$ cat src/rtl/countdown_timer.sv
// Loadable MM:SS countdown timer with expiry buzzer request.
// Decrements once per 1 Hz tick while running; expiry holds 00:00 and buzzes for BUZZ_TICKS ticks.
module countdown_timer #(
  parameter int MAX_MIN    = 99,
  parameter int BUZZ_TICKS = 10
) (
  input  logic       clk,
  input  logic       rst,
  input  logic       tick,
  input  logic       load,
  input  logic [6:0] load_min,
  input  logic [6:0] load_sec,
  input  logic       start,
  input  logic       pause,
  output logic [6:0] min_out,
  output logic [6:0] sec_out,
  output logic       running,
  output logic       paused,
  output logic       done,
  output logic       buzz
);

  localparam logic [6:0] MAX_MIN_L = 7'(MAX_MIN);
  localparam logic [6:0] BUZZ_L    = 7'(BUZZ_TICKS);
  localparam logic [6:0] SEC_MAX   = 7'd59;

  typedef enum logic [1:0] {
    IDLE    = 2'd0,
    RUN     = 2'd1,
    PAUSED  = 2'd2,
    EXPIRED = 2'd3
  } state_t;

  state_t     state_reg, state_next;
  logic [6:0] min_reg, min_next;
  logic [6:0] sec_reg, sec_next;
  logic [6:0] bcnt_reg, bcnt_next;
  logic       buzz_reg, buzz_next;
  logic       running_reg, paused_reg, done_reg;
  logic       count_zero;
  logic       last_second;

  assign count_zero  = (min_reg == 7'd0) && (sec_reg == 7'd0);
  assign last_second = (min_reg == 7'd0) && (sec_reg == 7'd1);

  always_ff @(posedge clk or posedge rst) begin
    if (rst) begin
      state_reg   <= IDLE;
      min_reg     <= 7'd0;
      sec_reg     <= 7'd0;
      bcnt_reg    <= 7'd0;
      buzz_reg    <= 1'b0;
      running_reg <= 1'b0;
      paused_reg  <= 1'b0;
      done_reg    <= 1'b0;
    end else begin
      state_reg   <= state_next;
      min_reg     <= min_next;
      sec_reg     <= sec_next;
      bcnt_reg    <= bcnt_next;
      buzz_reg    <= buzz_next;
      // Status flags are registered copies of the next state so they change on the same edge.
      running_reg <= (state_next == RUN);
      paused_reg  <= (state_next == PAUSED);
      done_reg    <= (state_next == EXPIRED);
    end
  end

  always_comb begin
    state_next = state_reg;
    min_next   = min_reg;
    sec_next   = sec_reg;
    bcnt_next  = bcnt_reg;
    buzz_next  = buzz_reg;

    if (load) begin
      state_next = IDLE;
      buzz_next  = 1'b0;
      bcnt_next  = 7'd0;
      min_next   = (load_min > MAX_MIN_L) ? MAX_MIN_L : load_min;
      sec_next   = (load_sec > SEC_MAX) ? SEC_MAX : load_sec;
    end else begin
      case (state_reg)
        IDLE: begin
          if (start && !count_zero) begin
            state_next = RUN;
          end
        end

        RUN: begin
          if (pause) begin
            state_next = PAUSED;
          end else if (tick) begin
            // A stray 00:00 in RUN is treated as expiry so the count can never underflow.
            if (last_second || count_zero) begin
              min_next   = 7'd0;
              sec_next   = 7'd0;
              state_next = EXPIRED;
              buzz_next  = 1'b1;
              bcnt_next  = 7'd0;
            end else if (sec_reg != 7'd0) begin
              sec_next = sec_reg - 7'd1;
            end else begin
              sec_next = SEC_MAX;
              min_next = min_reg - 7'd1;
            end
          end
        end

        PAUSED: begin
          if (start) begin
            state_next = RUN;
          end
        end

        EXPIRED: begin
          if (start || pause) begin
            state_next = IDLE;
            min_next   = 7'd0;
            sec_next   = 7'd0;
            buzz_next  = 1'b0;
            bcnt_next  = 7'd0;
          end else if (tick && buzz_reg) begin
            bcnt_next = bcnt_reg + 7'd1;
            if ((bcnt_reg + 7'd1) == BUZZ_L) begin
              buzz_next = 1'b0;
            end
          end
        end

        default: begin
          state_next = IDLE;
        end
      endcase
    end
  end

  assign min_out = min_reg;
  assign sec_out = sec_reg;
  assign running = running_reg;
  assign paused  = paused_reg;
  assign done    = done_reg;
  assign buzz    = buzz_reg;

endmodule

$ cat config.mk
export PLATFORM = ihp-sg13g2
export DESIGN_NAME = countdown_timer
export DESIGN_NICKNAME = d
export VERILOG_FILES = /design/src/rtl/countdown_timer.sv
export SDC_FILE = /design/constraint.sdc
export NUM_CORES = 1
export LEC_CHECK = 0
export ABC_CLOCK_PERIOD_IN_PS = 3460
export BUFFER_PORTS_ARGS = -buffer_cell sg13g2_buf_2
export CAP_MARGIN = 5
export CORE_UTILIZATION = 50
export CTS_BUF_LIST = sg13g2_buf_8
export DETAILED_ROUTE_END_ITERATION = 12
export PLACE_DENSITY = 0.8
export SYNTH_ARGS = -nofsm -noshare
export SYNTH_HDL_FRONTEND = slang
export SYNTH_SLANG_ARGS = --single-unit
export TNS_END_PERCENT = 100
$ cat constraint.sdc
create_clock -name clk -period 3.46 [get_ports clk]
set_clock_uncertainty 0.15 [all_clocks]
set_input_delay 0.346 -clock clk [delete_from_list [all_inputs] [get_ports clk]]
set_output_delay 0.346 -clock clk [all_outputs]
set_load 0.005 [all_outputs]
==> flow_summary.yaml, run 1 <==
worst_setup_path:
  worstSetupEndpointType: "flop"
  reg2reg_to: "buzz"
  cp.arrival_ns: 1.57
  worstSetupPathType: "in -> reg"
  startpoint_type: "input port"
  cp_max_fo: 8
  ff2ff_path_depth: 6
  rrSetupSlack_ns: 1.80
  r2r_start: "sec_out[2]"
  crit_required_ns: 3.34
sta:
  fin_crit_sh_pct: 48.9
  final-setup-viol-count: 0
  worst_slew_pin_slew_ns: 0.296
  hold_ws_ns: 0.175
  drv_slew: 0
  post-route-min-period_ns: 1.69
  fin_tns_setup_ns: 0
  fmax_ghz: 0.591
  rsz0062_at_grt: "no"
  hold_viol_final: 0
  drv_fanout: 0
  max-slew-margin-rel_pct: 88.2
synthesis:
  yosys.area.top_type_share_pct: 42.3
  yosysMostFrequentCell: "o21ai_1"
  synth.top_cells.by_area: "dfrbpq_1 42%, o21ai_1 8.1%, nand3_1 5.5%"
  synth_fp_nets: 234
  synth_seq_cells: 27
  synth_ff_type: "dfrbpq_1"
  ys_warn_count: 1
  synthCells: 214
  ys_types: 28
  synth.cell_area_um2: 3120
  synth_area_leader_cell: "dfrbpq_1"
  avgSynthCellArea_um2: 14.6
  ys_seq_area_share_pct: 42.3
  yosys-top-cells-count: "28 x o21ai_1, 27 x dfrbpq_1, 19 x nand3_1"
power_and_ir_drop:
  p_comb_share_pct: 16.8
  p_sw_share_pct: 21.8
  power.switching_uw: 182
  powerDensity_nw_per_um2: 235
  p_total_uw: 837
  worst_ir_drop_vdd_mv: 1.47
  pwr-share-clk_pct: 21.5
  pwr-share-seq_pct: 61.6
  internal_power_uw: 654
  p_leak_nw: 166
placed_design:
  dp_hpwl_um: 4750
  place.gp.congestion: 0.474
  io_buffers: 37
  placement.cell_area_um2: 3440
global_route:
  grt_max_degree: 9
  gr-total-overflow: 0
  grt_antenna_before_repair: 0
  first_global_vias: 1659
  globalRouteTotalUtil_pct: 6.67
  grt_pass1_wl_um: 9780
floorplanning:
  start_util_pct: 52.5
  io_pins: 38
  n_tap_cell: 0
  die_w_um: 114
  fp.dieH_um: 114
  coreArea_um2: 5950
  die_area_um2: 13000
  row_count: 20
clocking:
  htreeDepth: 2
  ctsHoldBuffers: 0
  cts_setup_buffers: 0
  insertion_delay_ns: 0.14
  cts_made_buffers: 5
  clkSinkCount: 27
  cts_tree: "done"
  clkTransAtPathRegs_ns: 0.03
  cts-root-buf: "buf_8"
  clk_path_buf_depth: 2
  cts_resized: 0
drt:
  vias: 1621
  viasPerCell: 6.26
  drt_wl_total_um: 6020
  wl_metal4_um: 153
  postRouteAntennaNets: 0
  drt-metal2-wl_um: 3120
  drt_iter0_drc: 90
  post_drt_wl_per_cell_um: 23.2
  top_layer_used: "Metal4"
  drc_errors: 0
  wl_metal3_um: 2750
  dr.pass1.iters: 4
hold_path:
  min_path_cells: 1
  hp-class: "reg -> reg"
  holdPathEnd: "sec_out[6]"
  hp-start: "sec_out[6]"
finish:
  num-nets-final: 280
  area_delta_synth_final_pct: 14.1
  drive_gt1_share_pct: 18.5
  antenna_cells: 0
  fillers: 330
  design_area_um2: 3570
run:
  drv_cap: 0
outcome:
  outcome: "completed"
[per-stage QoR]
stage          utilization (%)  worst slack [ns]  std cells
6_report                  59.9              1.77        259
5_1_grt                   59.9              1.63        259
4_1_cts                   59.9              1.78        259
3_5_place_dp              57.8              1.63        253
3_3_place_gp              57.8              1.66        253
2_1_floorplan                -              2.08        214
[cell families after synthesis]
logic type / after synthesis / synth area share (%)
AO/OA/AOI/OAI: 56 / 18.3
buffers and inverters: 23 / 5.58
flip-flops: 27 / 42.3
multiplexers: 4 / 2.32
AND/OR/NAND/NOR: 104 / 31.5
[how the worst max path moves through the flow]
stage	start	end	slack [ns]	depth (start not counted)
2_1_floorplan	start	bcnt_reg[5]	2.08	7
3_3_place_gp	pause	sec_out[3]	1.66	8
3_5_place_dp	pause	sec_out[4]	1.63	8
4_1_cts	pause	sec_out[4]	1.78	8
5_1_grt	sec_out[2]	buzz	1.63	6
6_report	pause	sec_out[4]	1.77	8
[area by class of cell]
cell class                      count  area [um2]  share of cell area [%]
Multi-Input combinational cell    164        1630                    45.6
Sequential cell                    27        1320                    37.1
Timing Repair Buffer               48         415                    11.7
Clock buffer                        5         118                    3.31
Inverter                           14        76.2                    2.14
Clock inverter                      1        5.44                   0.153
[layout by cell type, fill, tap and decap left out, types with 2 or more instances in the layout]
cell type,instances
buf_2,37
o21ai_1,28
dfrbpq_1,27
nand3_1,19
inv_1,15
nor2_1,15
nand2b_1,14
nand2_1,14
a21o_1,13
buf_1,11
a21oi_1,8
nand4_1,7
nor2b_1,7
nor3_1,6
and2_1,6
a22oi_1,6
or2_1,5
buf_8,5
nor4_2,4
mux2_1,4
or4_1,2
[power by group through the flow]
| stage | logic, mW | registers [mW] | clock network, mW |
|---|---|---|---|
| after floorplan | 0.0857 | 0.510 | 0 |
| after global placement | 0.139 | 0.518 | 0 |
| after detailed placement | 0.142 | 0.519 | 0 |
| after CTS | 0.142 | 0.515 | 0.185 |
| after global routing | 0.158 | 0.521 | 0.194 |
| final | 0.141 | 0.516 | 0.180 |
[layer usage]
metal	GRT usage, %	vias up
Metal1	-	869
Metal2	16.8	727
Metal3	10.6	25
Metal4	0	0
Metal5	0	-
[critical path: stages]
cell and delay, ns:
buf_2 0.09, or2_1 0.11, a221oi_1 0.27, buf_1 0.22, buf_1 0.20, inv_1 0.13
o21ai_1 0.07, a21o_1 0.13
No activity file was read; power rests on OpenSTA's default activity.
==> run 2: changes to the inputs <==
- ABC_AREA: default -> 1
- ABC_CLOCK_PERIOD_IN_PS: 3460 -> 1800
- clock period: 3.46 -> 1.8 ns (I/O delays scaled with it)
==> flow_summary.yaml, run 2 <==
outcome:
  outcome: "completed"
sta:
  rsz0062_at_grt: "no"
  fmax_ghz: 0.654
  max-slew-margin-rel_pct: 88.6
  final-setup-viol-count: 0
  fin_crit_sh_pct: 84.9
  fin_ws_ns: 0.271
  hold_viol_final: 0
  fin_tns_setup_ns: 0
  worst_slew_pin_slew_ns: 0.287
  post-route-min-period_ns: 1.53
  drv_slew: 0
  drv_fanout: 0
finish:
  area_delta_synth_final_pct: 14.8
  drive_gt1_share_pct: 16.7
  mostFrequentLayoutCell: "nand2_1"
  num-nets-final: 314
  fillers: 335
  area.sequential_um2: 1320
  multi_input_comb_area_um2: 1560
  antenna_cells: 0
  mostFrequentLayoutCells: "66 x nand2_1, 37 x buf_2, 32 x inv_1, 27 x dfrbpq_1"
synthesis:
  avgSynthCellArea_um2: 12.7
  yosys-top-cells-count: "66 x nand2_1, 31 x inv_1, 27 x dfrbpq_1"
  synth_ff_type: "dfrbpq_1"
  synth.cell_area_um2: 3130
  synth_seq_cells: 27
  synth_fp_nets: 266
  ys_types: 25
  ys_warn_count: 1
  synth.top_cells.by_area: "dfrbpq_1 42%, nand2_1 15%, a21oi_1 7.0%"
  yosys.area.top_type_share_pct: 42.3
  yosysMostFrequentCell: "nand2_1"
  synth_area_leader_cell: "dfrbpq_1"
  ys_seq_area_share_pct: 42.3
  synthCells: 246
global_route:
  grt_pass1_wl_um: 9050
  first_global_vias: 1570
  grt_max_degree: 9
  grt_antenna_before_repair: 0
  globalRouteTotalUtil_pct: 6.33
  gr-total-overflow: 0
placed_design:
  dp_hpwl_um: 4600
  place_ws_ns: 0.281
  place.gp.congestion: 0.532
  io_buffers: 37
worst_setup_path:
  startpoint_type: "flop"
  cpLargestDelayFamily: "simple AND/OR/NAND/NOR gates"
  cp_max_fo: 8
  worstSetupEndpointType: "flop"
  cp.arrival_ns: 1.41
  cpPeakStageDelay_ns: 0.22
  path_cells: "nor2_2, nand3_1, nor3_2, nand3_1, a21oi_2, buf_1, nand2_1, nand2_1, nand2_1"
  worstSetupPathType: "reg -> reg"
  crit_top_cell: "nand2_1"
  crit_required_ns: 1.68
  crit_buf_inv: 1
  cpMaxStageDelayCell: "dfrbpq_1"
clocking:
  htreeDepth: 2
  clk_path_buf_depth: 2
  ctsHoldBuffers: 0
  insertion_delay_ns: 0.15
  cts_resized: 0
  cts_setup_buffers: 0
  cts_tree: "done"
  cts-root-buf: "buf_8"
  clkTransAtPathRegs_ns: 0.03
  clkSinkCount: 27
  cts_made_buffers: 5
power_and_ir_drop:
  p_total_mw: 1.60
  p_leak_nw: 164
  powerDensity_nw_per_um2: 446
  worst_ir_drop_vdd_mv: 12.2
drt:
  postRouteAntennaNets: 0
  vias: 1572
  viasPerCell: 5.37
  drt_wl_total_um: 5710
  drt_iter0_drc: 104
  dr.pass1.iters: 4
  post_drt_wl_per_cell_um: 19.5
  drc_errors: 0
floorplanning:
  coreArea_um2: 5950
  start_util_pct: 52.6
  row_count: 20
  die_area_um2: 13000
  fp.dieH_um: 114
  die_w_um: 114
  io_pins: 38
  n_tap_cell: 0
hold_path:
  hp-class: "in -> reg"
run:
  drv_cap: 0
-- run 2: changes by cell type after synthesis, moves of 4 or more --
cell / previous run / this run
or2_1: 5 / 0
o21ai_1: 28 / 9
a22oi_1: 6 / 1
nor2_1: 15 / 24
nand4_1: 7 / 1
xnor2_1: 0 / 8
a21oi_1: 8 / 24
mux2_1: 4 / 0
nor4_2: 4 / 0
nor2b_1: 7 / 1
inv_1: 14 / 31
nand2_1: 14 / 66
a21o_1: 13 / 0
nand2b_1: 14 / 9
-- run 2: worst paths after layout --
path,slack [ns],cells past startpoint,startpoint,to
max,0.27,9,min_out[0],buzz
min,0.11,3,load_sec[2],sec_out[2]
max reg2reg,0.27,9,min_out[0],buzz
min reg2reg,0.16,2,bcnt_reg[1],bcnt_reg[1]
max in group asynchronous,0.97,3,rst,running
min in group asynchronous,0.25,2,rst,min_out[0]
-- run 2: where the power goes --
part           total [mW]  switching, mW  internal [mW]
clock network       0.352          0.145          0.207
registers           0.955         0.0503          0.905
logic               0.293          0.156          0.137
total                1.60          0.350           1.25
-- run 2: area by class of cell --
cell class / count / area share (%)
Multi-Input combinational cell: 182 / 43.6
Sequential cell: 27 / 36.8
Timing Repair Buffer: 46 / 11.2
Inverter: 32 / 5.00
Clock buffer: 5 / 3.28
Clock inverter: 1 / 0.152
-- run 2: worst reg2reg max path: cells and delay by family, from the launching register on --
| family | cells | stage delay [ns] |
|---|---|---|
| compound gates | 1 | 0.17 |
| buf+inv | 1 | 0.16 |
| flops | 1 | 0.22 |
| simple gates | 7 | 0.71 |
-- run 2: per-stage QoR --
step | instances | cell area [um2] | hold slack [ns] | utilization [%]
after floorplan | 246 | 3130 | 0.126 | -
after global placement | 287 | 3470 | 0.149 | 58.3
after detailed placement | 287 | 3470 | 0.147 | 58.3
after CTS | 293 | 3590 | 0.112 | 60.3
after global routing | 293 | 3590 | 0.144 | 60.3
final | 293 | 3590 | 0.112 | 60.3
-- run 2: routing by layer --
metal / global-route usage [%] / share of wire [%] / vias up / wire length [um]
Metal4: 0 / 1.9 / 0 / 107
Metal1: - / - / 898 / -
Metal2: 16.4 / 54 / 660 / 3090
Metal5: 0 / 0 / - / 0
Metal3: 9.75 / 44 / 14 / 2520
-- run 2: cell families after synthesis --
kind of cell    count (synthesis)  share of synthesized area [%]
simple gates                  139                           35.9
xor+xnor                        8                           3.71
compound gates                 35                           10.4
buf+inv                        37                           7.71
flops                          27                           42.3
==> run 3: changes to the inputs <==
- ABC_CLOCK_PERIOD_IN_PS: 1800 -> 1500
- clock period: 1.8 -> 1.5 ns (I/O delays scaled with it)
==> flow_summary.yaml, run 3 (same netlist as run 2, synthesis figures left out) <==
worst_setup_path:
  cp.arrival_ns: 1.28
  startpoint_type: "flop"
  cpLargestDelayFamily: "simple AND/OR/NAND/NOR gates"
  worstSetupEndpointType: "flop"
  crit_required_ns: 1.37
  cpMaxStageDelayCell: "dfrbpq_1"
  cpPeakStageDelay_ns: 0.22
  crit_top_cell: "nor2_2"
  path_cells: "nor2_2, nand2_2, nor2_2, nand3_1, nor2_2, inv_1, nand3_1, nand2_2, buf_1, nand2_1, nand2_1"
  worstSetupPathType: "reg -> reg"
  crit_buf_inv: 2
  cp_max_fo: 5
sta:
  hold_viol_final: 0
  fmax_ghz: 0.712
  fin_crit_sh_pct: 93.6
  final-setup-viol-count: 0
  post-route-min-period_ns: 1.40
  max-slew-margin-rel_pct: 90.4
  drv_fanout: 0
  drv_slew: 0
  worst_slew_pin_slew_ns: 0.240
power_and_ir_drop:
  powerDensity_nw_per_um2: 523
  p_leak_nw: 159
  worst_ir_drop_vdd_mv: 4.28
global_route:
  first_global_vias: 1724
  globalRouteTotalUtil_pct: 6.69
  gr-total-overflow: 0
  grt_pass1_wl_um: 9860
  grt_antenna_before_repair: 0
  grt_max_degree: 9
hold_path:
  hp-class: "in -> reg"
floorplanning:
  die_w_um: 114
  start_util_pct: 52.6
  die_area_um2: 13000
  io_pins: 38
  fp.dieH_um: 114
  n_tap_cell: 0
  row_count: 20
  coreArea_um2: 5950
drt:
  dr.pass1.iters: 4
  drc_errors: 0
  vias: 1709
  drt_wl_total_um: 6030
  post_drt_wl_per_cell_um: 19.7
  postRouteAntennaNets: 0
  viasPerCell: 5.58
  drt_iter0_drc: 101
finish:
  utilization_pct: 62.7
  area.sequential_um2: 1320
  mostFrequentLayoutCell: "nand2_1"
  design_area_um2: 3730
  fillers: 318
  mostFrequentLayoutCells: "64 x nand2_1, 38 x buf_2, 32 x inv_1, 26 x dfrbpq_1, 24 x a21oi_1"
  area_delta_synth_final_pct: 19.4
  num-nets-final: 327
  multi_input_comb_area_um2: 1590
  antenna_cells: 0
  drive_gt1_share_pct: 19.6
outcome:
  outcome: "completed"
clocking:
  cts_made_buffers: 5
  ctsHoldBuffers: 0
  clk_path_buf_depth: 2
  clkTransAtPathRegs_ns: 0.03
  insertion_delay_ns: 0.14
  htreeDepth: 2
  cts-root-buf: "buf_8"
  clkSinkCount: 27
  cts_tree: "done"
placed_design:
  io_buffers: 37
  place.gp.congestion: 0.508
  dp_hpwl_um: 4730
  placement.cell_area_um2: 3520
run:
  drv_cap: 0
[run 3: timing repair]
action | 4_1_cts | 5_1_grt
setup buffers | 0 | 6
setup endpoints to repair | 0 | 20
gates resized for setup | 0 | 9
[run 3: final cells by class]
type	instances	share of cell area [%]
Clock buffer	5	3.16
Inverter	32	4.81
Timing Repair Buffer	59	13.7
Sequential cell	27	35.5
Clock inverter	1	0.146
Multi-Input combinational cell	182	42.7
[run 3: routing by layer]
layer | GRT usage, % | up-vias | wire length, um
Metal5 | 0 | - | 16
Metal4 | 0 | 2 | 245
Metal3 | 10.9 | 42 | 2610
Metal2 | 16.4 | 739 | 3160
Metal1 | - | 926 | -
[run 3: final timing paths]
check / depth (start not counted) / slack, ns / start / to
hold reg to reg: 2 / 0.16 / bcnt_reg[2] / bcnt_reg[2]
setup reg to reg: 11 / 0.1 / sec_out[0] / min_out[6]
hold / removal: 3 / 0.1 / load_sec[2] / sec_out[2]
max in group asynchronous: 3 / 0.70 / rst / sec_out[6]
min in group asynchronous: 2 / 0.22 / rst / buzz
setup / recovery: 11 / 0.1 / sec_out[0] / min_out[6]
[run 3: worst min-delay path: stages]
cell and delay, ns:
buf_2 0.06, a21oi_1 0.08, a22oi_1 0.06
[run 3: stage by stage]
step | cells | total power, mW | setup TNS [ns] | setup slack [ns] | hold WS [ns]
after floorplan | 246 | 1.37 | 0 | 0.184 | 0.126
after global placement | 294 | 1.52 | 0 | 0.0729 | 0.147
after detailed placement | 294 | 1.53 | 0 | 0.0587 | 0.151
after CTS | 300 | 1.95 | 0 | 0.0268 | 0.0915
after global routing | 306 | 2.05 | -0.262 | -0.0385 | 0.122
final | 306 | 1.95 | 0 | 0.0956 | 0.0991
[run 3: power by group]
part | total (mW) | internal, mW | switching (mW)
combinational | 0.393 | 0.181 | 0.211
sequential | 1.14 | 1.09 | 0.0531
clock | 0.420 | 0.248 | 0.171
